Note: the PDK is modified. The flow below ran on ASAP7 with modified .lib files, in which the cells' delays, pin capacitances and power were randomly rescaled. The results are therefore not those of the original ASAP7. The other PDK files (.lef, .gds, wire RC) are unchanged.

`src/rtl/debounce_pkg.sv`:
```
// debounce_pkg: shared state encoding and default parameters for the button debouncer
package debounce_pkg;
   typedef enum logic [1:0] {
      IDLE         = 2'b00,
      PRESS_WAIT   = 2'b01,
      HELD         = 2'b10,
      RELEASE_WAIT = 2'b11
   } state_e;
   localparam int DEF_DEBOUNCE_CYCLES = 1000000;
   localparam int DEF_REPEAT_DELAY    = 50000000;
   localparam int DEF_REPEAT_PERIOD   = 10000000;
   localparam int DEF_CNT_WIDTH       = 32;
endpackage

```
`src/rtl/button_debouncer_if.sv`:
```
// button_debouncer_if: raw button input and debounced level/pulse outputs
interface button_debouncer_if;
   logic button_raw_i;
   logic level_o;
   logic press_o;
   logic release_o;
   logic repeat_o;
   logic step_o;
   modport master (output button_raw_i, input level_o, press_o, release_o, repeat_o, step_o);
   modport slave  (input button_raw_i, output level_o, press_o, release_o, repeat_o, step_o);
endinterface

```
`src/rtl/button_debouncer_sync.sv`:
```
// input_synchronizer: two-flop synchronizer bringing the raw pad into the clock domain
module input_synchronizer (
   input  logic clock,
   input  logic reset,
   input  logic d_i,
   output logic q_o
);
   logic s1_q, s2_q;
   // shift the asynchronous input through two flops to settle metastability
   always_ff @(posedge clock or negedge reset) begin
      if (!reset) begin
         s1_q <= 1'b0;
         s2_q <= 1'b0;
      end else begin
         s1_q <= d_i;
         s2_q <= s1_q;
      end
   end
   assign q_o = s2_q;
endmodule

```
`src/rtl/button_debouncer.sv`:
```
// button_debouncer: debounces a push-button into a clean level plus press/release/repeat/step pulses
module button_debouncer
   import debounce_pkg::*;
#(
   parameter int DEBOUNCE_CYCLES = DEF_DEBOUNCE_CYCLES,
   parameter int REPEAT_DELAY    = DEF_REPEAT_DELAY,
   parameter int REPEAT_PERIOD   = DEF_REPEAT_PERIOD,
   parameter int CNT_WIDTH       = DEF_CNT_WIDTH
) (
   input logic          clock,
   input logic          reset,
   button_debouncer_if.slave bus
);
   localparam logic [CNT_WIDTH-1:0] ONE      = CNT_WIDTH'(1);
   localparam logic [CNT_WIDTH-1:0] DEB_LAST = CNT_WIDTH'(DEBOUNCE_CYCLES - 1);
   localparam logic [CNT_WIDTH-1:0] REP_LAST = CNT_WIDTH'(REPEAT_DELAY - 1);
   localparam logic [CNT_WIDTH-1:0] REP_WRAP = CNT_WIDTH'(REPEAT_DELAY - REPEAT_PERIOD);
   state_e               state_q, state_d;
   logic [CNT_WIDTH-1:0] deb_cnt_q, deb_cnt_d, rep_cnt_q, rep_cnt_d;
   logic                 level_q, level_d, press_q, press_d, release_q, release_d;
   logic                 repeat_q, repeat_d, step_q, btn_s;
   input_synchronizer u_sync (
      .clock (clock),
      .reset (reset),
      .d_i   (bus.button_raw_i),
      .q_o   (btn_s)
   );
   // register FSM state, counters and all outputs; reset aborts silently
   always_ff @(posedge clock or negedge reset) begin
      if (!reset) begin
         state_q   <= IDLE;
         deb_cnt_q <= '0;
         rep_cnt_q <= '0;
         level_q   <= 1'b0;
         press_q   <= 1'b0;
         release_q <= 1'b0;
         repeat_q  <= 1'b0;
         step_q    <= 1'b0;
      end else begin
         state_q   <= state_d;
         deb_cnt_q <= deb_cnt_d;
         rep_cnt_q <= rep_cnt_d;
         level_q   <= level_d;
         press_q   <= press_d;
         release_q <= release_d;
         repeat_q  <= repeat_d;
         step_q    <= press_d | repeat_d;
      end
   end
   // next state: counters qualify level changes, rep_cnt freezes outside HELD and wraps to keep the period
   always_comb begin
      state_d   = state_q;
      deb_cnt_d = deb_cnt_q;
      rep_cnt_d = rep_cnt_q;
      level_d   = level_q;
      press_d   = 1'b0;
      release_d = 1'b0;
      repeat_d  = 1'b0;
      case (state_q)
         IDLE: begin
            level_d   = 1'b0;
            state_d   = btn_s ? PRESS_WAIT : IDLE;
            deb_cnt_d = btn_s ? ONE : '0;
         end
         PRESS_WAIT: begin
            if (!btn_s) begin
               state_d   = IDLE;
               deb_cnt_d = '0;
            end else if (deb_cnt_q == DEB_LAST) begin
               state_d   = HELD;
               level_d   = 1'b1;
               press_d   = 1'b1;
               rep_cnt_d = '0;
            end else deb_cnt_d = deb_cnt_q + ONE;
         end
         HELD: begin
            if (!btn_s) begin
               state_d   = RELEASE_WAIT;
               deb_cnt_d = ONE;
            end else if (REPEAT_DELAY == 0) rep_cnt_d = '0;
            else if (rep_cnt_q == REP_LAST) begin
               repeat_d  = 1'b1;
               rep_cnt_d = REP_WRAP;
            end else rep_cnt_d = rep_cnt_q + ONE;
         end
         RELEASE_WAIT: begin
            if (btn_s) state_d = HELD;
            else if (deb_cnt_q == DEB_LAST) begin
               state_d   = IDLE;
               level_d   = 1'b0;
               release_d = 1'b1;
            end else deb_cnt_d = deb_cnt_q + ONE;
         end
         default: begin
            state_d   = IDLE;
            level_d   = 1'b0;
            deb_cnt_d = '0;
            rep_cnt_d = '0;
         end
      endcase
   end
   assign bus.level_o   = level_q;
   assign bus.press_o   = press_q;
   assign bus.release_o = release_q;
   assign bus.repeat_o  = repeat_q;
   assign bus.step_o    = step_q;
endmodule

```
`src/flat_wrapper.sv`:
```
// flat-port wrapper written by rule: the top's interface ports become plain ports
module button_debouncer_flat import debounce_pkg::*;
#(
   parameter int DEBOUNCE_CYCLES = DEF_DEBOUNCE_CYCLES,
   parameter int REPEAT_DELAY    = DEF_REPEAT_DELAY,
   parameter int REPEAT_PERIOD   = DEF_REPEAT_PERIOD,
   parameter int CNT_WIDTH       = DEF_CNT_WIDTH
)
  (clock, reset, bus_button_raw_i, bus_level_o, bus_press_o, bus_release_o, bus_repeat_o, bus_step_o);
  button_debouncer_if bus_i ();
  input logic clock;
  input logic reset;
  input wire logic [$bits(bus_i.button_raw_i)-1:0] bus_button_raw_i;
  output wire logic [$bits(bus_i.level_o)-1:0] bus_level_o;
  output wire logic [$bits(bus_i.press_o)-1:0] bus_press_o;
  output wire logic [$bits(bus_i.release_o)-1:0] bus_release_o;
  output wire logic [$bits(bus_i.repeat_o)-1:0] bus_repeat_o;
  output wire logic [$bits(bus_i.step_o)-1:0] bus_step_o;
  assign bus_i.button_raw_i = bus_button_raw_i;
  assign bus_level_o = bus_i.level_o;
  assign bus_press_o = bus_i.press_o;
  assign bus_release_o = bus_i.release_o;
  assign bus_repeat_o = bus_i.repeat_o;
  assign bus_step_o = bus_i.step_o;
  button_debouncer #(.DEBOUNCE_CYCLES(DEBOUNCE_CYCLES), .REPEAT_DELAY(REPEAT_DELAY), .REPEAT_PERIOD(REPEAT_PERIOD), .CNT_WIDTH(CNT_WIDTH)) u_core (.clock(clock), .reset(reset), .bus(bus_i));
endmodule
```
`config.mk`:
```
export PLATFORM = asap7
export DESIGN_NAME = button_debouncer_flat
export DESIGN_NICKNAME = d
export VERILOG_FILES = /design/src/rtl/debounce_pkg.sv /design/src/rtl/button_debouncer_if.sv /design/src/rtl/button_debouncer_sync.sv /design/src/rtl/button_debouncer.sv /design/src/flat_wrapper.sv
export SDC_FILE = /design/constraint.sdc
export NUM_CORES = 1
export LEC_CHECK = 0
export ABC_AREA = 1
export BUFFER_PORTS_ARGS = -buffer_cell BUFx2_ASAP7_75t_R
export CAP_MARGIN = 20
export CORE_AREA = 1 1 16.3 16.5
export CORNER = WC
export CTS_BUF_LIST = BUFx16f_ASAP7_75t_R
export CTS_CLUSTER_DIAMETER = 5
export DETAILED_ROUTE_END_ITERATION = 7
export DIE_AREA = 0 0 17.3 17.5
export PLACE_DENSITY_LB_ADDON = 0.08
export SYNTH_ARGS = -nofsm -noshare
export SYNTH_HDL_FRONTEND = slang
export SYNTH_SLANG_ARGS = --single-unit
export WC_NLDM_LIB_FILES = /design/modified/asap7sc7p5t_AO_RVT_SS_nldm_211120.lib /design/modified/asap7sc7p5t_INVBUF_RVT_SS_nldm_220122.lib /design/modified/asap7sc7p5t_OA_RVT_SS_nldm_211120.lib /design/modified/asap7sc7p5t_SIMPLE_RVT_SS_nldm_211120.lib /design/modified/asap7sc7p5t_SEQ_RVT_SS_nldm_220123.lib
```
`constraint.sdc`:
```
# times in ps, capacitances in fF
create_clock -name clock -period 375 [get_ports clock]
set_input_delay 56.25 -clock clock [delete_from_list [all_inputs] [get_ports clock]]
set_output_delay 56.25 -clock clock [all_outputs]
set_load 2 [all_outputs]
```
`asap7_excerpts/config.mk`:
```
# From asap7/config.mk (excerpt)
# The design's config.mk overrides what is set with ?=.
export DONT_USE_CELLS          = *x1p*_ASAP7* *xp*_ASAP7*
export DONT_USE_CELLS          += SDF* ICG*
export MIN_ROUTING_LAYER       ?= M2
export MIN_CLK_ROUTING_LAYER   ?= M4
export MAX_ROUTING_LAYER       ?= M7
```
`asap7_excerpts/tech.lef`:
```
# From asap7/lef/asap7_tech_1x_201209.lef (excerpt)
LAYER M1
  TYPE ROUTING ;
  DIRECTION VERTICAL ;
  PITCH 0.036 ;
  WIDTH 0.018 ;
END M1
LAYER M2
  TYPE ROUTING ;
  DIRECTION HORIZONTAL ;
  WIDTH 0.018 ;
  PITCH 0.045 0.036 ;
END M2
LAYER M3
  TYPE ROUTING ;
  DIRECTION VERTICAL ;
  PITCH 0.036 ;
  WIDTH 0.018 ;
END M3
LAYER M4
  TYPE ROUTING ;
  DIRECTION HORIZONTAL ;
  PITCH 0.048 ;
  WIDTH 0.024 ;
END M4
LAYER M5
  TYPE ROUTING ;
  DIRECTION VERTICAL ;
  PITCH 0.048 ;
  WIDTH 0.024 ;
END M5
LAYER M6
  TYPE ROUTING ;
  DIRECTION HORIZONTAL ;
  PITCH 0.064 ;
  WIDTH 0.032 ;
END M6
LAYER M7
  TYPE ROUTING ;
  DIRECTION VERTICAL ;
  PITCH 0.064 ;
  WIDTH 0.032 ;
  TYPE ROUTING ;
  DIRECTION VERTICAL ;
END M7
# From asap7/lef/asap7sc7p5t_28_R_1x_220121a.lef (excerpt)
SITE asap7sc7p5t
  CLASS CORE ;
  SIZE 0.054 BY 0.270 ;
END asap7sc7p5t
```
`asap7_excerpts/setRC.tcl`:
```
# From asap7/setRC.tcl (excerpt)
# Resistance in kohm and capacitance in fF, per um of wire. Final timing uses extracted values instead.
set_layer_rc -layer M2 -resistance 4.62311E-02 -capacitance 1.84542E-01
set_layer_rc -layer M3 -resistance 3.63251E-02 -capacitance 1.53955E-01
set_layer_rc -layer M4 -resistance 2.03083E-02 -capacitance 1.89434E-01
set_layer_rc -layer M5 -resistance 1.93005E-02 -capacitance 1.71593E-01
set_layer_rc -layer M6 -resistance 1.18619E-02 -capacitance 1.76146E-01
set_layer_rc -layer M7 -resistance 1.25311E-02 -capacitance 1.47030E-01
set_wire_rc -signal -resistance 3.23151E-02 -capacitance 1.73323E-01
set_wire_rc -clock -resistance 5.13971E-02 -capacitance 1.44549E-01
```
`asap7_excerpts/modified/cells.lib`:
```
/* modified .lib: these are not the original PDK's values */
/* An excerpt, not the whole library; the values are the modified ones that the flow read. Cells:
   for some kinds of gate, the type with the most instances after synthesis of the first run. It
   also covers part of the worst setup path after layout of the first run. Delay tables are given
   for some arcs of that path, cut to the rows and columns near its slews and loads. The other
   tables are samples, cut to their first index points. Units and nominal conditions, the same in
   each file, are given once. Other cells, attributes and tables are omitted. */
/* /design/modified/asap7sc7p5t_AO_RVT_SS_nldm_211120.lib (modified) */
library (asap7sc7p5t_AO_RVT_SS_nldm_211120) {
  delay_model : table_lookup;
  capacitive_load_unit (1,ff);
  leakage_power_unit : "1pW";
  time_unit : "1ps";
  voltage_unit : "1V";
  nom_voltage : 0.63;
  lu_table_template (delay_template_7x7_x1) {
    variable_1 : input_net_transition;
    variable_2 : total_output_net_capacitance;
  }
  cell (AO21x1_ASAP7_75t_R) {
    area : 0.08748;
    leakage_power () {
      value : 590.361;
    }
    pin (Y) {
      direction : output;
      function : "(A1 * A2) + (B)";
      max_capacitance : 46.08;
      timing () {
        related_pin : "A1";
        timing_sense : positive_unate;
        timing_type : combinational;
        cell_rise (delay_template_7x7_x1) {
          index_1 ("5, 10, 20");
          index_2 ("0.72, 1.44, 2.88");
          values ( \
            "24.0398, 29.1553, 38.5801", \
            "25.27, 30.3885, 39.8119", \
            "27.6493, 32.7345, 42.161" \
          );
        }
      }
    }
    pin (A1) {
      direction : input;
      capacitance : 0.797484;
      rise_capacitance : 0.797484;
      fall_capacitance : 0.785943;
    }
    pin (A2) {
      direction : input;
      capacitance : 0.818791;
      rise_capacitance : 0.818422;
      fall_capacitance : 0.818791;
    }
    pin (B) {
      direction : input;
      capacitance : 0.820169;
      rise_capacitance : 0.814279;
      fall_capacitance : 0.820169;
    }
  }
}
/* /design/modified/asap7sc7p5t_INVBUF_RVT_SS_nldm_220122.lib (modified) */
library (asap7sc7p5t_INVBUF_RVT_SS_nldm_211120) {
  lu_table_template (delay_template_7x7_x1) {
    variable_1 : input_net_transition;
    variable_2 : total_output_net_capacitance;
  }
  power_lut_template (power_template_7x7_x1) {
    variable_1 : input_transition_time;
    variable_2 : total_output_net_capacitance;
  }
  cell (BUFx2_ASAP7_75t_R) {
    area : 0.0729;
    pin (Y) {
      direction : output;
      function : "A";
      max_capacitance : 92.16;
      timing () {
        related_pin : "A";
        timing_sense : positive_unate;
        timing_type : combinational;
        cell_fall (delay_template_7x7_x1) {
          index_1 ("40, 80");
          index_2 ("2.88, 5.76");
          values ( \
            "37.0558, 43.5869", \
            "46.5223, 53.3048" \
          );
        }
      }
    }
    pin (A) {
      direction : input;
      capacitance : 0.511565;
      rise_capacitance : 0.511565;
      fall_capacitance : 0.511439;
    }
  }
  cell (BUFx3_ASAP7_75t_R) {
    area : 0.08748;
    leakage_power () {
      value : 1357.85;
    }
    pin (Y) {
      direction : output;
      function : "A";
      max_capacitance : 92.16;
    }
    pin (A) {
      direction : input;
      capacitance : 0.593584;
      rise_capacitance : 0.593533;
      fall_capacitance : 0.593584;
    }
  }
  cell (INVx1_ASAP7_75t_R) {
    area : 0.04374;
    leakage_power () {
      value : 551.583;
    }
    pin (Y) {
      direction : output;
      function : "!A";
      max_capacitance : 46.08;
      timing () {
        related_pin : "A";
        timing_sense : negative_unate;
        timing_type : combinational;
        cell_rise (delay_template_7x7_x1) {
          index_1 ("10, 20");
          index_2 ("5.76, 11.52");
          values ( \
            "29.9884, 55.0039", \
            "32.4383, 57.4503" \
          );
        }
      }
      internal_power () {
        related_pin : "A";
        rise_power (power_template_7x7_x1) {
          index_1 ("5, 10");
          index_2 ("0.72, 1.44");
          values ( \
            "0.125601, 0.12754", \
            "0.12201, 0.124774" \
          );
        }
      }
    }
    pin (A) {
      direction : input;
      capacitance : 0.74082;
      rise_capacitance : 0.74082;
      fall_capacitance : 0.739983;
    }
  }
}
/* /design/modified/asap7sc7p5t_OA_RVT_SS_nldm_211120.lib (modified) */
library (asap7sc7p5t_OA_RVT_SS_nldm_211120) {
  lu_table_template (delay_template_7x7_x1) {
    variable_1 : input_net_transition;
    variable_2 : total_output_net_capacitance;
  }
  cell (OAI21x1_ASAP7_75t_R) {
    area : 0.11664;
    leakage_power () {
      value : 1355.54;
    }
    pin (Y) {
      direction : output;
      function : "(!A1 * !A2) + (!B)";
      max_capacitance : 46.08;
      timing () {
        related_pin : "A2";
        timing_sense : negative_unate;
        timing_type : combinational;
        cell_rise (delay_template_7x7_x1) {
          index_1 ("20, 40, 80");
          index_2 ("0.72, 1.44");
          values ( \
            "16.076, 20.0244", \
            "19.5636, 24.0287", \
            "24.2452, 29.877" \
          );
        }
      }
    }
    pin (A1) {
      direction : input;
      capacitance : 1.25445;
      rise_capacitance : 1.25445;
      fall_capacitance : 1.24255;
    }
    pin (A2) {
      direction : input;
      capacitance : 1.06673;
      rise_capacitance : 1.06673;
      fall_capacitance : 1.06445;
    }
    pin (B) {
      direction : input;
      capacitance : 1.42442;
      rise_capacitance : 1.4233;
      fall_capacitance : 1.42442;
    }
  }
}
/* /design/modified/asap7sc7p5t_SIMPLE_RVT_SS_nldm_211120.lib (modified) */
library (asap7sc7p5t_SIMPLE_RVT_SS_nldm_211120) {
  lu_table_template (delay_template_7x7_x1) {
    variable_1 : input_net_transition;
    variable_2 : total_output_net_capacitance;
  }
  power_lut_template (power_template_7x7_x1) {
    variable_1 : input_transition_time;
    variable_2 : total_output_net_capacitance;
  }
  cell (AND2x2_ASAP7_75t_R) {
    area : 0.08748;
    leakage_power () {
      value : 1580.92;
    }
    pin (Y) {
      direction : output;
      function : "(A * B)";
      max_capacitance : 92.16;
      timing () {
        related_pin : "A";
        timing_sense : positive_unate;
        timing_type : combinational;
        cell_rise (delay_template_7x7_x1) {
          index_1 ("5, 10, 20");
          index_2 ("1.44, 2.88, 5.76");
          values ( \
            "24.0819, 28.9105, 37.4153", \
            "25.2954, 30.1217, 38.6324", \
            "27.5248, 32.336, 40.8441" \
          );
        }
      }
    }
    pin (A) {
      direction : input;
      capacitance : 0.50567;
      rise_capacitance : 0.50567;
      fall_capacitance : 0.493984;
    }
    pin (B) {
      direction : input;
      capacitance : 0.554138;
      rise_capacitance : 0.553573;
      fall_capacitance : 0.554138;
    }
  }
  cell (NAND2x1_ASAP7_75t_R) {
    area : 0.08748;
    leakage_power () {
      value : 540.547;
    }
    pin (Y) {
      direction : output;
      function : "(!A) + (!B)";
      max_capacitance : 46.08;
      internal_power () {
        related_pin : "B";
        rise_power (power_template_7x7_x1) {
          index_1 ("5, 10, 20");
          index_2 ("0.72, 1.44, 2.88");
          values ( \
            "0.235348, 0.242709, 0.248064", \
            "0.225682, 0.234899, 0.241283", \
            "0.218176, 0.223148, 0.232455" \
          );
        }
      }
    }
    pin (A) {
      direction : input;
      capacitance : 0.924899;
      rise_capacitance : 0.924899;
      fall_capacitance : 0.89242;
    }
    pin (B) {
      direction : input;
      capacitance : 0.924444;
      rise_capacitance : 0.924352;
      fall_capacitance : 0.924444;
    }
  }
  cell (NAND3x1_ASAP7_75t_R) {
    area : 0.16038;
    pin (Y) {
      direction : output;
      function : "(!A) + (!B) + (!C)";
      max_capacitance : 46.08;
      timing () {
        related_pin : "C";
        timing_sense : negative_unate;
        timing_type : combinational;
        cell_rise (delay_template_7x7_x1) {
          index_1 ("10, 20, 40, 80");
          index_2 ("0.72, 1.44");
          values ( \
            "15.63, 19.0457", \
            "17.9982, 21.4913", \
            "23.1737, 26.6661", \
            "31.6883, 36.1615" \
          );
        }
      }
    }
    pin (A) {
      direction : input;
      capacitance : 1.2053;
      rise_capacitance : 1.2042;
      fall_capacitance : 1.2053;
    }
    pin (B) {
      direction : input;
      capacitance : 1.17111;
      rise_capacitance : 1.17111;
      fall_capacitance : 1.12726;
    }
    pin (C) {
      direction : input;
      capacitance : 1.11928;
      rise_capacitance : 1.11928;
      fall_capacitance : 1.06684;
    }
  }
  cell (NOR2x1_ASAP7_75t_R) {
    area : 0.08748;
    leakage_power () {
      value : 879.144;
    }
    pin (Y) {
      direction : output;
      function : "(!A * !B)";
      max_capacitance : 46.08;
      timing () {
        related_pin : "B";
        timing_sense : negative_unate;
        timing_type : combinational;
        cell_fall (delay_template_7x7_x1) {
          index_1 ("10, 20");
          index_2 ("0.72, 1.44, 2.88");
          values ( \
            "12.6907, 16.6852, 24.3382", \
            "16.5415, 20.6307, 28.2569" \
          );
        }
      }
    }
    pin (A) {
      direction : input;
      capacitance : 0.987215;
      rise_capacitance : 0.958747;
      fall_capacitance : 0.987215;
    }
    pin (B) {
      direction : input;
      capacitance : 1.00344;
      rise_capacitance : 1.00344;
      fall_capacitance : 1.00163;
    }
  }
  cell (OR3x1_ASAP7_75t_R) {
    area : 0.08748;
    leakage_power () {
      value : 949.375;
    }
    pin (Y) {
      direction : output;
      function : "(A) + (B) + (C)";
      max_capacitance : 46.08;
      timing () {
        related_pin : "C";
        timing_sense : positive_unate;
        timing_type : combinational;
        cell_rise (delay_template_7x7_x1) {
          index_1 ("20, 40");
          index_2 ("0.72, 1.44");
          values ( \
            "23.5158, 28.0177", \
            "29.1134, 33.6423" \
          );
        }
      }
    }
    pin (A) {
      direction : input;
      capacitance : 0.752375;
      rise_capacitance : 0.752375;
      fall_capacitance : 0.751361;
    }
    pin (B) {
      direction : input;
      capacitance : 0.699937;
      rise_capacitance : 0.690903;
      fall_capacitance : 0.699937;
    }
    pin (C) {
      direction : input;
      capacitance : 0.700651;
      rise_capacitance : 0.688411;
      fall_capacitance : 0.700651;
    }
  }
  cell (TIEHIx1_ASAP7_75t_R) {
    area : 0.04374;
    leakage_power () {
      value : 0.756108;
    }
    pin (H) {
      direction : output;
      function : "1";
    }
  }
  cell (XOR2x2_ASAP7_75t_R) {
    area : 0.16038;
    leakage_power () {
      value : 1876.17;
    }
    pin (Y) {
      direction : output;
      function : "(A * !B) + (!A * B)";
      max_capacitance : 92.16;
      timing () {
        related_pin : "A";
        timing_sense : positive_unate;
        timing_type : combinational;
        when : "!B";
        cell_rise (delay_template_7x7_x1) {
          index_1 ("5, 10, 20");
          index_2 ("1.44, 2.88, 5.76");
          values ( \
            "31.1007, 36.8492, 46.7538", \
            "32.4721, 38.2083, 48.1059", \
            "34.8345, 40.5705, 50.4521" \
          );
        }
      }
    }
    pin (A) {
      direction : input;
      capacitance : 0.8642;
      rise_capacitance : 0.799177;
      fall_capacitance : 0.8642;
    }
    pin (B) {
      direction : input;
      capacitance : 0.919179;
      rise_capacitance : 0.919179;
      fall_capacitance : 0.911015;
    }
  }
}
/* /design/modified/asap7sc7p5t_SEQ_RVT_SS_nldm_220123.lib (modified) */
library (asap7sc7p5t_SEQ_RVT_SS_nldm_220123) {
  lu_table_template (delay_template_7x7) {
    variable_1 : input_net_transition;
    variable_2 : total_output_net_capacitance;
  }
  power_lut_template (passive_power_template_7x1) {
    variable_1 : input_transition_time;
  }
  cell (DFFASRHQNx1_ASAP7_75t_R) {
    area : 0.37908;
    leakage_power () {
      value : 3163.47;
    }
    pin (QN) {
      direction : output;
      function : "IQN";
      max_capacitance : 46.08;
      timing () {
        related_pin : "CLK";
        timing_sense : non_unate;
        timing_type : rising_edge;
        cell_fall (delay_template_7x7) {
          index_1 ("10, 20");
          index_2 ("2.88, 5.76");
          values ( \
            "105.75, 126.286", \
            "109.433, 129.978" \
          );
        }
      }
    }
    pin (CLK) {
      direction : input;
      capacitance : 0.568516;
      rise_capacitance : 0.568516;
      fall_capacitance : 0.567749;
      internal_power () {
        when : "(!D * !RESETN * !SETN * !QN)";
        rise_power (passive_power_template_7x1) {
          index_1 ("5, 10, 20");
          values ( \
            "0.239863, 0.238086, 0.235273" \
          );
        }
      }
    }
    pin (D) {
      direction : input;
      capacitance : 0.691432;
      rise_capacitance : 0.691432;
      fall_capacitance : 0.683418;
    }
    pin (RESETN) {
      direction : input;
      capacitance : 0.922273;
      rise_capacitance : 0.922273;
      fall_capacitance : 0.918396;
    }
    pin (SETN) {
      direction : input;
      capacitance : 1.3446;
      rise_capacitance : 1.3446;
      fall_capacitance : 1.34393;
    }
    ff (IQN,IQNN) {
      clear : "!SETN";
      clocked_on : "CLK";
      next_state : "!D";
      preset : "!RESETN";
    }
  }
}
```
The following results are with the modified .lib, not the original.
# Word level (Yosys, flattened, before mapping)

Index checks and enable logic that the tools add are counted.
W data, S select, Z words.

$mul: 0
Div/mod/pow operators: 0
Shifts and indexed selects: 0
Order comparisons: 0
$add $sub $neg: 2
Bitwise operators: 1
Multiplexer cells: 31
Equality and inequality tests: 13
Reductions and logical operators: 7

Operators by type and width:

| cell                    | count |
|---|---|
| $mux W32                | 8 |
| $pmux W32 S4            | 1 |
| $add A32 B1 Y32 const B | 2 |
| $pmux W32 S2            | 1 |
| $eq A32 B20 Y1 const B  | 1 |
| $eq A32 B26 Y1 const B  | 1 |
| $mux W1                 | 14 |
| $mux W2                 | 5 |
| $ne A2 B2 Y1 const B    | 4 |
| $pmux W2 S4             | 1 |
| $ne A3 B2 Y1 const B    | 2 |
| $reduce_and A5 Y1       | 1 |
| $eq A2 B2 Y1 const B    | 2 |
| $ne A2 B1 Y1 const B    | 2 |
| $reduce_and A4 Y1       | 1 |
| $pmux W1 S3             | 1 |
| $reduce_and A3 Y1       | 1 |
| $reduce_bool A3 Y1      | 1 |
| $eq A2 B1 Y1 const B    | 1 |
| $logic_not A2 Y1        | 1 |
| $reduce_and A2 Y1       | 1 |
| $reduce_bool A2 Y1      | 1 |
| $or A1 B1 Y1            | 1 |

RAM bits: 0
Memories: 0
Logic and storage cells: 64
Memory bits (read-only): 0
Latch bits: 0
Output and inout bits: 5
Bits of input ports: 3
Register bits: 73

# Logic depth before layout (Yosys ltp)

Gate-level depths: netlist of the first run.

Depth after elaboration: 5
Depth in mapped cells: 13
Mapped depth without buffers: 12

# By module

A second synthesis of the first run with hierarchy kept.

Cells, all modules: 754
Area, all modules: 91.767 um^2

Modules (own cells, without submodules):

| module             | times used | sequential area each (um^2) | cells each | area an instance (um^2) |
|---|---|---|---|---|
| button_debouncer   | 1          | 26.915                      | 749        | 90.848 |
| input_synchronizer | 1          | 0.758                       | 5          | 0.919 |

# Worst setup path before layout of the first run

OpenSTA, ideal clock, no wires.

Kind: register to register
Start point: register u_core.deb_cnt_q[18]
End point: register u_core.rep_cnt_q[3]
Cell stages (with the launch flop): 11
Setup slack: -11.0 ps
Clock period less this slack: 386.0 ps
Data arrival time: 346.8 ps
Buffers on the path: 1
Required time: 335.8 ps
Setup time: 39.2 ps
Cell sequence: DFFASRHQNx1 -> NOR2x2 -> NAND2x1 -> NOR2x1 -> NAND2x1 -> OAI21x1 -> NAND2x2 -> INVx4 -> BUFx12f -> NAND3x1 -> OAI21x1

Longest elaborated chain between the ends: 3

Ends and longest elaborated chain:

| item                               | line                   | text |
|---|---|---|
| start: declaration                 | button_debouncer.sv:19 | `logic [CNT_WIDTH-1:0] deb_cnt_q, deb_cnt_d, rep_cnt_q, rep_cnt_d;` |
| start signal: assignment           | button_debouncer.sv:41 | `deb_cnt_q <= deb_cnt_d;` |
| $eq A32 B20 Y1                     | button_debouncer.sv:69 | `end else if (deb_cnt_q == DEB_LAST) begin` |
| $ne A2 B1 Y1 (no source line)      | --                     |  |
| $reduce_and A4 Y1 (no source line) | --                     |  |
| end signal: assignment             | button_debouncer.sv:42 | `rep_cnt_q <= rep_cnt_d;` |
| end: declaration                   | button_debouncer.sv:19 |  |

Every way passes these cells.
A chain may end at the register's enable or synchronous reset.

# Final worst setup path of the first run

Start point: register u_core.rep_cnt_q[7]
End point: register u_core.rep_cnt_q[13]

Longest elaborated chain between the ends: 4
Elaborated cells between the ends (all ways): 5
Classes of those cells: add/sub: 1; eq/ne: 1; mux: 3

Ends and longest elaborated chain:

| item                                                     | line                                           | text |
|---|---|---|
| $add A32 B1 Y32 / $eq A32 B26 Y1 (equally long branches) | button_debouncer.sv:84, button_debouncer.sv:81 |  |
| $mux W32 (*)                                             | button_debouncer.sv:81                         | `else if (rep_cnt_q == REP_LAST) begin` |
| $mux W32 (*)                                             | button_debouncer.sv:77                         | `if (!btn_s) begin` |
| $pmux W32 S2 (*)                                         | button_debouncer.sv:59                         | `case (state_q)` |

Every way passes the cells marked *; elsewhere a longest branch is shown, timed or not. The select of a mux whose other input is x is not followed.

# The excerpt's cells in the synthesized netlist of the first run

Instances and area:

| library cell                  | count | area of all instances (um^2) |
|---|---|---|
| NAND2x1                       | 176   | 15.396 |
| INVx1                         | 169   | 7.392 |
| NAND3x1                       | 85    | 13.632 |
| DFFASRHQNx1                   | 73    | 27.673 |
| NOR2x1                        | 59    | 5.161 |
| OAI21x1                       | 53    | 6.182 |
| XOR2x2                        | 19    | 3.047 |
| AND2x2                        | 17    | 1.487 |
| AO21x1                        | 16    | 1.400 |
| BUFx3                         | 15    | 1.312 |
| OR3x1                         | 9     | 0.787 |
| BUFx2                         | 8     | 0.583 |
| TIEHIx1                       | 1     | 0.044 |
| types not in the excerpt (17) | 69    | 8.136 |
| all cells                     | 769   | 92.233 |

# Slew, load and delay along the final worst setup path of the first run

Loads are pin plus wire capacitance. Wire resistance can move a delay away from a plain table lookup.

Kind: register to register
Clock arrival at the launching flip-flop: 54.6 ps

Arc by arc:

| library cell | timing arc | edge in and out | wire delay to the input (ps) | slew at the input (ps) | fanout | load capacitance (fF) | cell delay (ps) |
|---|---|---|---|---|---|---|---|
| DFFASRHQNx1  | CLK->QN    | rise->fall      | 0.0                          | 14.8                   | 3      | 3.79                  | 113.7 |
| BUFx2        | A->Y       | fall->fall      | 0.4                          | 70.7                   | 4      | 4.14                  | 47.1 |
| NAND2x1      | B->Y       | fall->rise      | 0.4                          | 25.4                   | 1      | 0.79                  | 13.7 |
| OR3x1        | C->Y       | rise->rise      | 0.1                          | 20.7                   | 1      | 1.11                  | 26.1 |
| NOR2x1       | B->Y       | rise->fall      | 0.1                          | 19.3                   | 1      | 1.23                  | 19.1 |
| NAND3x1      | C->Y       | fall->rise      | 0.1                          | 30.8                   | 1      | 1.01                  | 22.2 |
| NAND2x1      | B->Y       | rise->fall      | 0.1                          | 24.8                   | 2      | 1.97                  | 14.7 |
| INVx1        | A->Y       | fall->rise      | 0.1                          | 18.2                   | 6      | 7.19                  | 37.4 |
| NAND2x1      | B->Y       | rise->fall      | 1.0                          | 75.9                   | 1      | 1.15                  | 18.2 |
| OAI21x1      | A2->Y      | fall->rise      | 0.1                          | 20.7                   | 1      | 0.90                  | 17.1 |

Data arrival time: 386.3 ps
Required time: 394.7 ps
Setup slack: 8.3 ps

The following results are with the modified .lib, not the original.
==> results of run 1 <==
==> final cells by class <==
cell class / count / area share, %
inverters: 175 / 7.090
clock buffers: 11 / 3.195
multi-input cells: 488 / 48.71
flip-flops and latches: 73 / 25.06
well taps: 114 / 3.010
repair buffers: 133 / 9.849
clock inverters: 4 / 0.1980
tie cells: 73 / 2.891
==> through the flow <==
stage	hold slack (ps)	setup slack (ps)	utilization (%)	total power, mW
after floorplan	28.00	-5.819	-	0.1377
after global placement	59.66	5.718	44.67	0.1468
after detailed placement	59.96	1.951	44.67	0.1469
after CTS	8.411	0.5549	46.34	0.4819
after global routing	9.025	-0.5660	47.12	0.4915
final	8.468	8.331	47.12	0.4786
==> flip-flops by register name, summed over array words and instances (netlist names) <==
signal	count
u_core.deb_cnt_q	32
u_core.rep_cnt_q	32
u_core.bus.level_o	1
u_core.state_q	2
u_core.bus.press_o	1
u_core.u_sync.s1_q	1
u_core.bus.repeat_o	1
u_core.bus.step_o	1
u_core.u_sync.q_o	1
u_core.bus.release_o	1
==> kinds of logic after synthesis <==
group / count (synthesis)
other: 1
xor gates and xnor gates: 19
AOI/OAI and AO/OA: 73
buffers and inverters: 207
DFF: 73
and+or+nand+nor: 396
==> critical path, cell delays in order (launching register included) <==
cell         delay (ps)
DFFASRHQNx1         114
BUFx2                47
NAND2x1              14
OR3x1                26
NOR2x1               19
NAND3x1              22
NAND2x1              15
INVx1                37
NAND2x1              18
OAI21x1              17
==> power by group <==
part	switching, mW	internal, mW
Combinational	0.0206	0.00911
Sequential	0.000632	0.115
Clock	0.0944	0.238
==> routing by layer <==
metal  wire (um)  part of all wire [%]  GRT usage [%]
M7             0                     0              0
M6             0                     0              0
M5            24                   1.3          1.726
M4           102                   5.3          1.245
M3           882                    46          14.93
M2           902                    47          21.12
==> final timing paths <==
kind | depth (start not counted) | from | slack [ps] | end
max reg2reg | 9 | u_core.rep_cnt_q[7] | 8 | u_core.rep_cnt_q[13]
min | 1 | reset | 8 | u_core.rep_cnt_q[22]
min reg2reg | 1 | u_core.u_sync.s1_q | 66 | u_core.u_sync.q_o
max in group asynchronous | 2 | reset | 251 | u_core.deb_cnt_q[24]
max | 9 | u_core.rep_cnt_q[7] | 8 | u_core.rep_cnt_q[13]
min in group clock | 2 | bus_button_raw_i | 23 | u_core.u_sync.s1_q
==> repair_timing <==
item,CTS,global route
gates resized for setup,0,12
hold buffers,1,0
setup buffers,1,18
hold endpoints to repair,1,0
pin swaps,0,2
endpoints found under the setup margin,1,29
==> synthesized netlist by cell type (2+ instances only) <==
cell type / instances / area share (%)
BUFx3: 15 / 1.4
XOR2x2: 19 / 3.3
AND2x4: 2 / 0.32
OAI21x1: 53 / 6.7
INVx2: 4 / 0.25
OR3x1: 9 / 0.85
NOR2x1: 59 / 5.6
OR4x1: 2 / 0.22
NAND3x1: 85 / 15
NOR2x2: 5 / 0.79
AO21x1: 16 / 1.5
AND3x1: 17 / 1.6
AND4x1: 14 / 1.5
BUFx6f: 5 / 0.79
AND2x2: 17 / 1.6
BUFx12f: 2 / 0.57
BUFx2: 8 / 0.63
BUFx4f: 2 / 0.25
OA21x2: 2 / 0.22
NAND2x1: 176 / 17
DFFASRHQNx1: 73 / 30
OAI22x1: 2 / 0.32
INVx1: 169 / 8.0
NAND2x2: 7 / 1.1
==> impl_metrics.env, run 1 <==
export IMPL_drc=0
export IMPL_tightestPinTransition_ps=125.1
export IMPL_clk_latency_ps=56
export IMPL_dp_cells=1036
export IMPL_layout_nets=956
export IMPL_drt_pass1_iter_count=4
export IMPL_syn_area_sq_um=92.23
export IMPL_syn_inst=769
export IMPL_ys_ff_latch=73
export IMPL_die_w_um=17.30
export IMPL_layout_common_cells="NAND2x1, INVx1, BUFx2"
export IMPL_cts_root_buf="BUFx16f"
export IMPL_routed_wl_um=1912
export IMPL_peakVddDrop_uv=3292
export IMPL_tritoncts="built"
export IMPL_regArea_sq_um=27.67
export IMPL_dieHeight_um=17.50
export IMPL_skew_ps=4.709
export IMPL_synth_cell_types=30
export IMPL_yosysSeqAreaShare_pct=30.00
export IMPL_grtUsageTotal_pct=7.982
export IMPL_initial_utilization_pct=39.36
export IMPL_grt_pass1_wl_um=3068
export IMPL_ys_warn_count=1
export IMPL_nFillCells=1287
export IMPL_placed_area_sq_um=104.7
export IMPL_synth_simple_gate_area_share_pct=45.78
export IMPL_synth_xor_area_share_pct=3.304
export IMPL_clockBufferDepth=2
export IMPL_synth_adder_area_share_pct=0
export IMPL_status="finished clean"
export IMPL_synth_compound_area_share_pct=8.758
export IMPL_cp_required_ps=395
export IMPL_ioPinCount=8
export IMPL_synth_comb_area_leader="simple AND/OR/NAND/NOR gates"
export IMPL_cts_sinks=73
export IMPL_grt_pass1_vias=6140
export IMPL_multi_input_area_sq_um=53.79
export IMPL_fin_crit_ps=366.7
export IMPL_syn_area_per_cell_sq_um=0.1199
export IMPL_die_area_sq_um=302.8
export IMPL_final_setup_tns_ps=0
export IMPL_period_share_pct=97.78
export IMPL_maxSlewHeadroom_pct=60.90
export IMPL_crit_path_end_kind="flip-flop"
export IMPL_diodes=0
export IMPL_clk_pin_slew_ps=15
export IMPL_ant_nets=0
export IMPL_hp_class="input port to async pin"
export IMPL_instances_no_fill=1071
export IMPL_core_area_sq_um=234.4
export IMPL_wire_per_inst_um=1.785
export IMPL_gr_total_overflow=0
export IMPL_gp_congestion=0.5960
export IMPL_p_leak_nw=786.5
export IMPL_final_cell_area_sq_um=110.4
export IMPL_final_common_cell="NAND2x1"
export IMPL_crit_path_start_kind="flip-flop"
export IMPL_maxSlewViolCount=0
export IMPL_final_hold_viol_count=0
export IMPL_dp_hpwl_um=1520
export IMPL_placementRows=57
export IMPL_area_growth_pct=19.73
export IMPL_criticalPathCategory="flip-flop to flip-flop"
export IMPL_drtIter0Drc=149
export IMPL_power_density_nw_per_um2=4334
export IMPL_finalSetupViolCount=0
export IMPL_portBuffers=7
export IMPL_maxCapViolations=0
export IMPL_cp_max_fo=6
export IMPL_viasPerCell=6.123
export IMPL_async_flop_share_pct=100.0
export IMPL_crit_arrival_ps=386
export IMPL_htreeDepth=3
export IMPL_cts_buffers=9
export IMPL_layout_drive_gt1_share_pct=22.68
export IMPL_fmax_mhz=2727
export IMPL_synth_flop_cell="DFFASRHQNx1"
export IMPL_grt_max_degree=36
export IMPL_vias=6558
Power figures use the tool's default switching activity.
==> run 2: changes to the inputs <==
--- a/config.mk
+++ b/config.mk
@@ -8,12 +8,12 @@
 export ABC_AREA = 1
 export BUFFER_PORTS_ARGS = -buffer_cell BUFx2_ASAP7_75t_R
 export CAP_MARGIN = 20
-export CORE_AREA = 1 1 16.3 16.5
+export CORE_AREA = 0.8 0.8 16.1 16.3
 export CORNER = WC
 export CTS_BUF_LIST = BUFx16f_ASAP7_75t_R
 export CTS_CLUSTER_DIAMETER = 5
 export DETAILED_ROUTE_END_ITERATION = 7
-export DIE_AREA = 0 0 17.3 17.5
+export DIE_AREA = 0 0 16.9 17.1
 export PLACE_DENSITY_LB_ADDON = 0.08
 export SYNTH_ARGS = -nofsm -noshare
 export SYNTH_HDL_FRONTEND = slang
The following results are with the modified .lib, not the original.
==> run 2 against run 1 <==
  * Routed wire length fell by 2.6%
  * Highest routed layer unchanged
  * Largest power group unchanged
  * Worst setup slack lost 2.4 ps
  * Cell count about the same
  * Via count decreased by 1.9%
  * Worst hold slack got worse by 2.4 ps
  * Utilization grew 0.15 points
  * Critical path depth unchanged
==> impl_metrics.env, run 2 (synthesis gave the netlist of run 1 again) <==
export IMPL_status="finished clean"
export IMPL_ant_nets=0
export IMPL_total_power_uw=523.0
export IMPL_crit_path_start_kind="flip-flop"
export IMPL_rsz0062_at_grt="yes"
export IMPL_grt_max_degree=36
export IMPL_dp_hpwl_um=1478
export IMPL_initial_utilization_pct=39.22
export IMPL_peakVddDrop_uv=3413
export IMPL_crit_chain="NAND2x1, NOR2x1, NAND2x1, INVx1, NAND2x1, OAI21x1, NAND2x2, BUFx3, OA21x2"
export IMPL_hp_class="input port to async pin"
export IMPL_p_int_uw=403.6
export IMPL_placed_area_sq_um=104.6
export IMPL_gp_congestion=0.5688
export IMPL_clk_pin_slew_ps=18
export IMPL_final_common_cell="NAND2x1"
export IMPL_grtUsageTotal_pct=8.153
export IMPL_finalSetupViolCount=0
export IMPL_gr_total_overflow=0
export IMPL_clockBufferDepth=2
export IMPL_drc=0
export IMPL_cp_max_fo=9
export IMPL_placementRows=57
export IMPL_die_w_um=16.90
export IMPL_power_density_nw_per_um2=4704
export IMPL_reg2reg_slack_ps=6
export IMPL_cp_slowest_cell="DFFASRHQNx1"
export IMPL_layout_nets=955
export IMPL_viasPerCell=6.010
export IMPL_layout_common_cells="NAND2x1, INVx1, BUFx2"
export IMPL_seqPwrFrac_pct=22.0
export IMPL_period_share_pct=98.41
export IMPL_ioPinCount=8
export IMPL_combPwrFrac_pct=5.7
export IMPL_final_hold_viol_count=0
export IMPL_skew_ps=5.477
export IMPL_routed_wl_um=1863
export IMPL_tightestPinTransition_ps=133.6
export IMPL_htreeDepth=3
export IMPL_path_common_cell="NAND2x1"
export IMPL_maxSlewHeadroom_pct=58.25
export IMPL_wire_per_inst_um=1.741
export IMPL_fin_crit_ps=369.0
export IMPL_crit_arrival_ps=391
export IMPL_vias=6431
export IMPL_maxSlewViolCount=0
export IMPL_drtIter0Drc=61
export IMPL_grt_pass1_vias=6196
export IMPL_die_area_sq_um=289.0
export IMPL_clkPwrFrac_pct=72.3
export IMPL_cts_buffers=9
export IMPL_criticalPathCategory="flip-flop to flip-flop"
export IMPL_drt_pass1_iter_count=5
export IMPL_final_cell_area_sq_um=111.2
export IMPL_dieHeight_um=17.10
export IMPL_maxCapViolations=0
export IMPL_area_growth_pct=20.53
export IMPL_grt_pass1_wl_um=3029
export IMPL_core_area_sq_um=235.2
export IMPL_holdWs_ps=6.107
export IMPL_p_leak_nw=794.0
export IMPL_layout_drive_gt1_share_pct=22.91
export IMPL_cts_sinks=73
export IMPL_fmax_mhz=2710
export IMPL_clk_latency_ps=56
export IMPL_cts_root_buf="BUFx16f"
export IMPL_max_stage_delay_ps=107
export IMPL_diodes=0
export IMPL_top_regs="u_core.deb_cnt_q: 32 flops, u_core.rep_cnt_q: 32 flops, u_core.state_q: 2 flops"
export IMPL_tritoncts="built"
export IMPL_crit_path_end_kind="flip-flop"
export IMPL_switchingPower_uw=118.6
export IMPL_cp_required_ps=397
export IMPL_portBuffers=7
export IMPL_swShare_pct=22.67
run 2: changes by cell type in the layout (fill, tap and decap cells not counted), sizes merged:
cell	before	now
BUF	144	145
INV	179	177
run 2: critical path, delay by kind of cell, from the launching register on:
family | cells | cell delay [ps]
AND/OR/NAND/NOR | 5 | 110
flip-flops | 1 | 107
buffers and inverters | 2 | 59
AO/OA/AOI/OAI | 2 | 55
run 2: final timing paths:
kind	start	end	cells past startpoint
worst min-delay path	reset	u_core.bus.step_o	1
worst min register to register	u_core.u_sync.s1_q	u_core.u_sync.q_o	1
worst max-delay path	u_core.deb_cnt_q[12]	u_core.rep_cnt_q[0]	9
worst max register to register	u_core.deb_cnt_q[12]	u_core.rep_cnt_q[0]	9
max in group asynchronous	reset	u_core.state_q[1]	2
min in group clock	bus_button_raw_i	u_core.u_sync.s1_q	2
run 2: power groups by stage:
| stage | clock network (mW) | registers, mW | logic (mW) |
|---|---|---|---|
| after floorplan | 0 | 0.117 | 0.0204 |
| after global placement | 0 | 0.117 | 0.0289 |
| after detailed placement | 0 | 0.117 | 0.0290 |
| after CTS | 0.381 | 0.115 | 0.0292 |
| after global routing | 0.388 | 0.115 | 0.0315 |
| final | 0.378 | 0.115 | 0.0296 |
run 2: layer usage:
| metal | vias up | GRT usage (%) | wire length, um |
|---|---|---|---|
| M7 | - | 0 | 0 |
| M6 | 0 | 0 | 0 |
| M4 | 22 | 1.082 | 52 |
| M3 | 131 | 18.36 | 1033 |
| M5 | 0 | 1.726 | 25 |
| M2 | 3666 | 18.08 | 751 |
| M1 | 2612 | - | - |
run 2: repair_timing:
action / in CTS / in global routing
setup buffers: 2 / 16
resized for setup: 1 / 21
hold buffers: 1 / 0
pin swaps: 0 / 6
setup endpoints to repair: 12 / 40
hold endpoints to repair: 1 / 0
run 2: through the flow:
step | setup slack (ps) | cells | utilization, % | TNS (ps)
2_1_floorplan | -5.819 | 841 | - | -63.70
3_3_place_gp | 3.101 | 1036 | 44.48 | 0
3_5_place_dp | 1.745 | 1036 | 44.48 | 0
4_1_cts | 0.04075 | 1054 | 46.42 | 0
5_1_grt | -8.193 | 1070 | 47.27 | -44.78
6_report | 5.967 | 1070 | 47.27 | 0
run 2: final cells by class:
cell class | instances | area (sq um)
Fill cell | 1293 | 124.0
Clock inverter | 2 | 0.1458
Tap cell | 114 | 3.324
Inverter | 175 | 7.902
Multi-Input combinational cell | 488 | 54.03
Tie cell | 73 | 3.193
Timing Repair Buffer | 132 | 10.73
Sequential cell | 73 | 27.67
Clock buffer | 13 | 4.170
==> run 3: changes to the inputs <==
--- a/config.mk
+++ b/config.mk
@@ -14,7 +14,6 @@
 export CTS_CLUSTER_DIAMETER = 5
 export DETAILED_ROUTE_END_ITERATION = 7
 export DIE_AREA = 0 0 16.9 17.1
-export PLACE_DENSITY_LB_ADDON = 0.08
 export SYNTH_ARGS = -nofsm -noshare
 export SYNTH_HDL_FRONTEND = slang
 export SYNTH_SLANG_ARGS = --single-unit
The following results are with the modified .lib, not the original.
==> run 3 against run 2 <==
  * Worst setup slack improved by 5.4 ps
  * Via count decreased by 2.6%
  * Die area is the same
  * Register-to-register slack better by 5 ps
  * Clock-buffer cell count down 1
  * Flip-flop and latch count unchanged
  * Routed wire length down 7.5%
  * Worst hold slack gained 14 ps
  * Largest power group unchanged
  * Highest routed layer unchanged
==> impl_metrics.env, run 3 (synthesis gave the netlist of run 1 again) <==
export IMPL_cts_buffers=9
export IMPL_crit_arrival_ps=384
export IMPL_crit_path_end_kind="flip-flop"
export IMPL_dpl_worst_slack_ps=3.528
export IMPL_final_common_cell="NAND2x1"
export IMPL_vias=6261
export IMPL_final_cell_area_sq_um=110.3
export IMPL_grt_pass1_wl_um=2840
export IMPL_placed_area_sq_um=104.9
export IMPL_grt_pass1_vias=5998
export IMPL_maxSlewViolCount=0
export IMPL_final_hold_viol_count=0
export IMPL_finalSetupViolCount=0
export IMPL_drc=0
export IMPL_core_area_sq_um=235.2
export IMPL_maxSlewHeadroom_pct=56.48
export IMPL_fin_crit_ps=363.6
export IMPL_period_share_pct=96.96
export IMPL_nFillCells=1254
export IMPL_clk_latency_ps=55
export IMPL_dieHeight_um=17.10
export IMPL_area_growth_pct=19.59
export IMPL_clockBufferDepth=2
export IMPL_grtUsageTotal_pct=7.624
export IMPL_grt_max_degree=28
export IMPL_skew_ps=5.065
export IMPL_routed_wl_um=1723
export IMPL_ioPinCount=8
export IMPL_hp_class="input port to async pin"
export IMPL_wire_per_inst_um=1.619
export IMPL_fmax_mhz=2750
export IMPL_placementRows=57
export IMPL_drtIter0Drc=81
export IMPL_gp_congestion=0.5650
export IMPL_criticalPathCategory="flip-flop to flip-flop"
export IMPL_die_w_um=16.90
export IMPL_maxCapViolations=0
export IMPL_tightestPinTransition_ps=139.3
export IMPL_dp_hpwl_um=1407
export IMPL_peakVddDrop_uv=3458
export IMPL_clk_pin_slew_ps=15
export IMPL_htreeDepth=3
export IMPL_top_regs="u_core.deb_cnt_q: 32 flops, u_core.rep_cnt_q: 32 flops, u_core.state_q: 2 flops"
export IMPL_viasPerCell=5.884
export IMPL_status="finished clean"
export IMPL_layout_drive_gt1_share_pct=22.00
export IMPL_drt_pass1_iter_count=4
export IMPL_cts_root_buf="BUFx16f"
export IMPL_crit_path_start_kind="flip-flop"
export IMPL_cp_max_fo=4
export IMPL_gr_total_overflow=0
export IMPL_cts_sinks=73
export IMPL_layout_nets=948
export IMPL_ant_nets=0
export IMPL_initial_utilization_pct=39.22
export IMPL_power_density_nw_per_um2=4534
export IMPL_cp_required_ps=396
export IMPL_setup_slack_ps=11.42
export IMPL_diodes=0
export IMPL_die_area_sq_um=289.0
export IMPL_p_leak_nw=785.1
export IMPL_layout_common_cells="NAND2x1, INVx1, BUFx2"
export IMPL_portBuffers=7
export IMPL_tritoncts="built"
run 3: changes by cell type in the layout (fill, tap and decap cells not counted), sizes merged:
cell | before | now
BUF | 145 | 137
INV | 177 | 179
run 3: cell type report:
cell class	count	area, sq um	area share, %
Multi-Input combinational cell	488	53.74	48.72
Sequential cell	73	27.67	25.09
Timing Repair Buffer	125	10.42	9.451
Inverter	175	7.844	7.112
Clock buffer	12	3.849	3.490
Tap cell	114	3.324	3.014
Tie cell	73	3.193	2.895
Clock inverter	4	0.2479	0.2247
run 3: metrics by stage:
step                utilization, %  hold slack (ps)  std cells  TNS, ps  power, mW
finish                       46.90            20.24       1064        0     0.5001
global route                 46.90            18.40       1064  -0.5017     0.5117
CTS                          46.37            17.31       1056        0     0.5028
detailed placement           44.60            59.63       1039        0     0.1467
global placement             44.60            59.79       1039        0     0.1467
floorplan                        -            28.00        841   -63.70     0.1377
run 3: what timing repair did:
| action | CTS | global route |
|---|---|---|
| resized for setup | 0 | 20 |
| setup endpoints to repair | 0 | 40 |
| hold endpoints to repair | 1 | 0 |
| hold buffers | 1 | 0 |
| setup buffers | 0 | 8 |
run 3: worst max-delay path, stage by stage (launching register included):
cell         delay [ps]
DFFASRHQNx1         103
BUFx3                35
NOR2x1               30
AND3x2               49
NAND2x1              17
INVx1                10
AND2x2               28
NAND2x1              14
OAI21x1              20
NAND2x1              12
INVx1                10
run 3: routing by layer:
layer,track usage (%),wire length [um]
M5,1.271,18
M6,0,0
M4,1.465,75
M2,17.20,697
M3,16.87,931
M7,0,0
run 3: worst paths after layout:
| path | start | to | slack, ps | cells after the start |
|---|---|---|---|---|
| max | u_core.deb_cnt_q[10] | u_core.deb_cnt_q[24] | 11 | 10 |
| min | reset | u_core.rep_cnt_q[22] | 20 | 1 |
| max reg2reg | u_core.deb_cnt_q[10] | u_core.deb_cnt_q[24] | 11 | 10 |
| min reg2reg | u_core.u_sync.s1_q | u_core.u_sync.q_o | 64 | 1 |
| max in group asynchronous | reset | u_core.deb_cnt_q[17] | 252 | 2 |
| min in group clock | bus_button_raw_i | u_core.u_sync.s1_q | 20 | 2 |
run 3: power by group:
part	internal, mW	switching [mW]
clock network	0.261	0.0937
logic	0.00942	0.0204
registers	0.115	0.000621
total	0.385	0.115
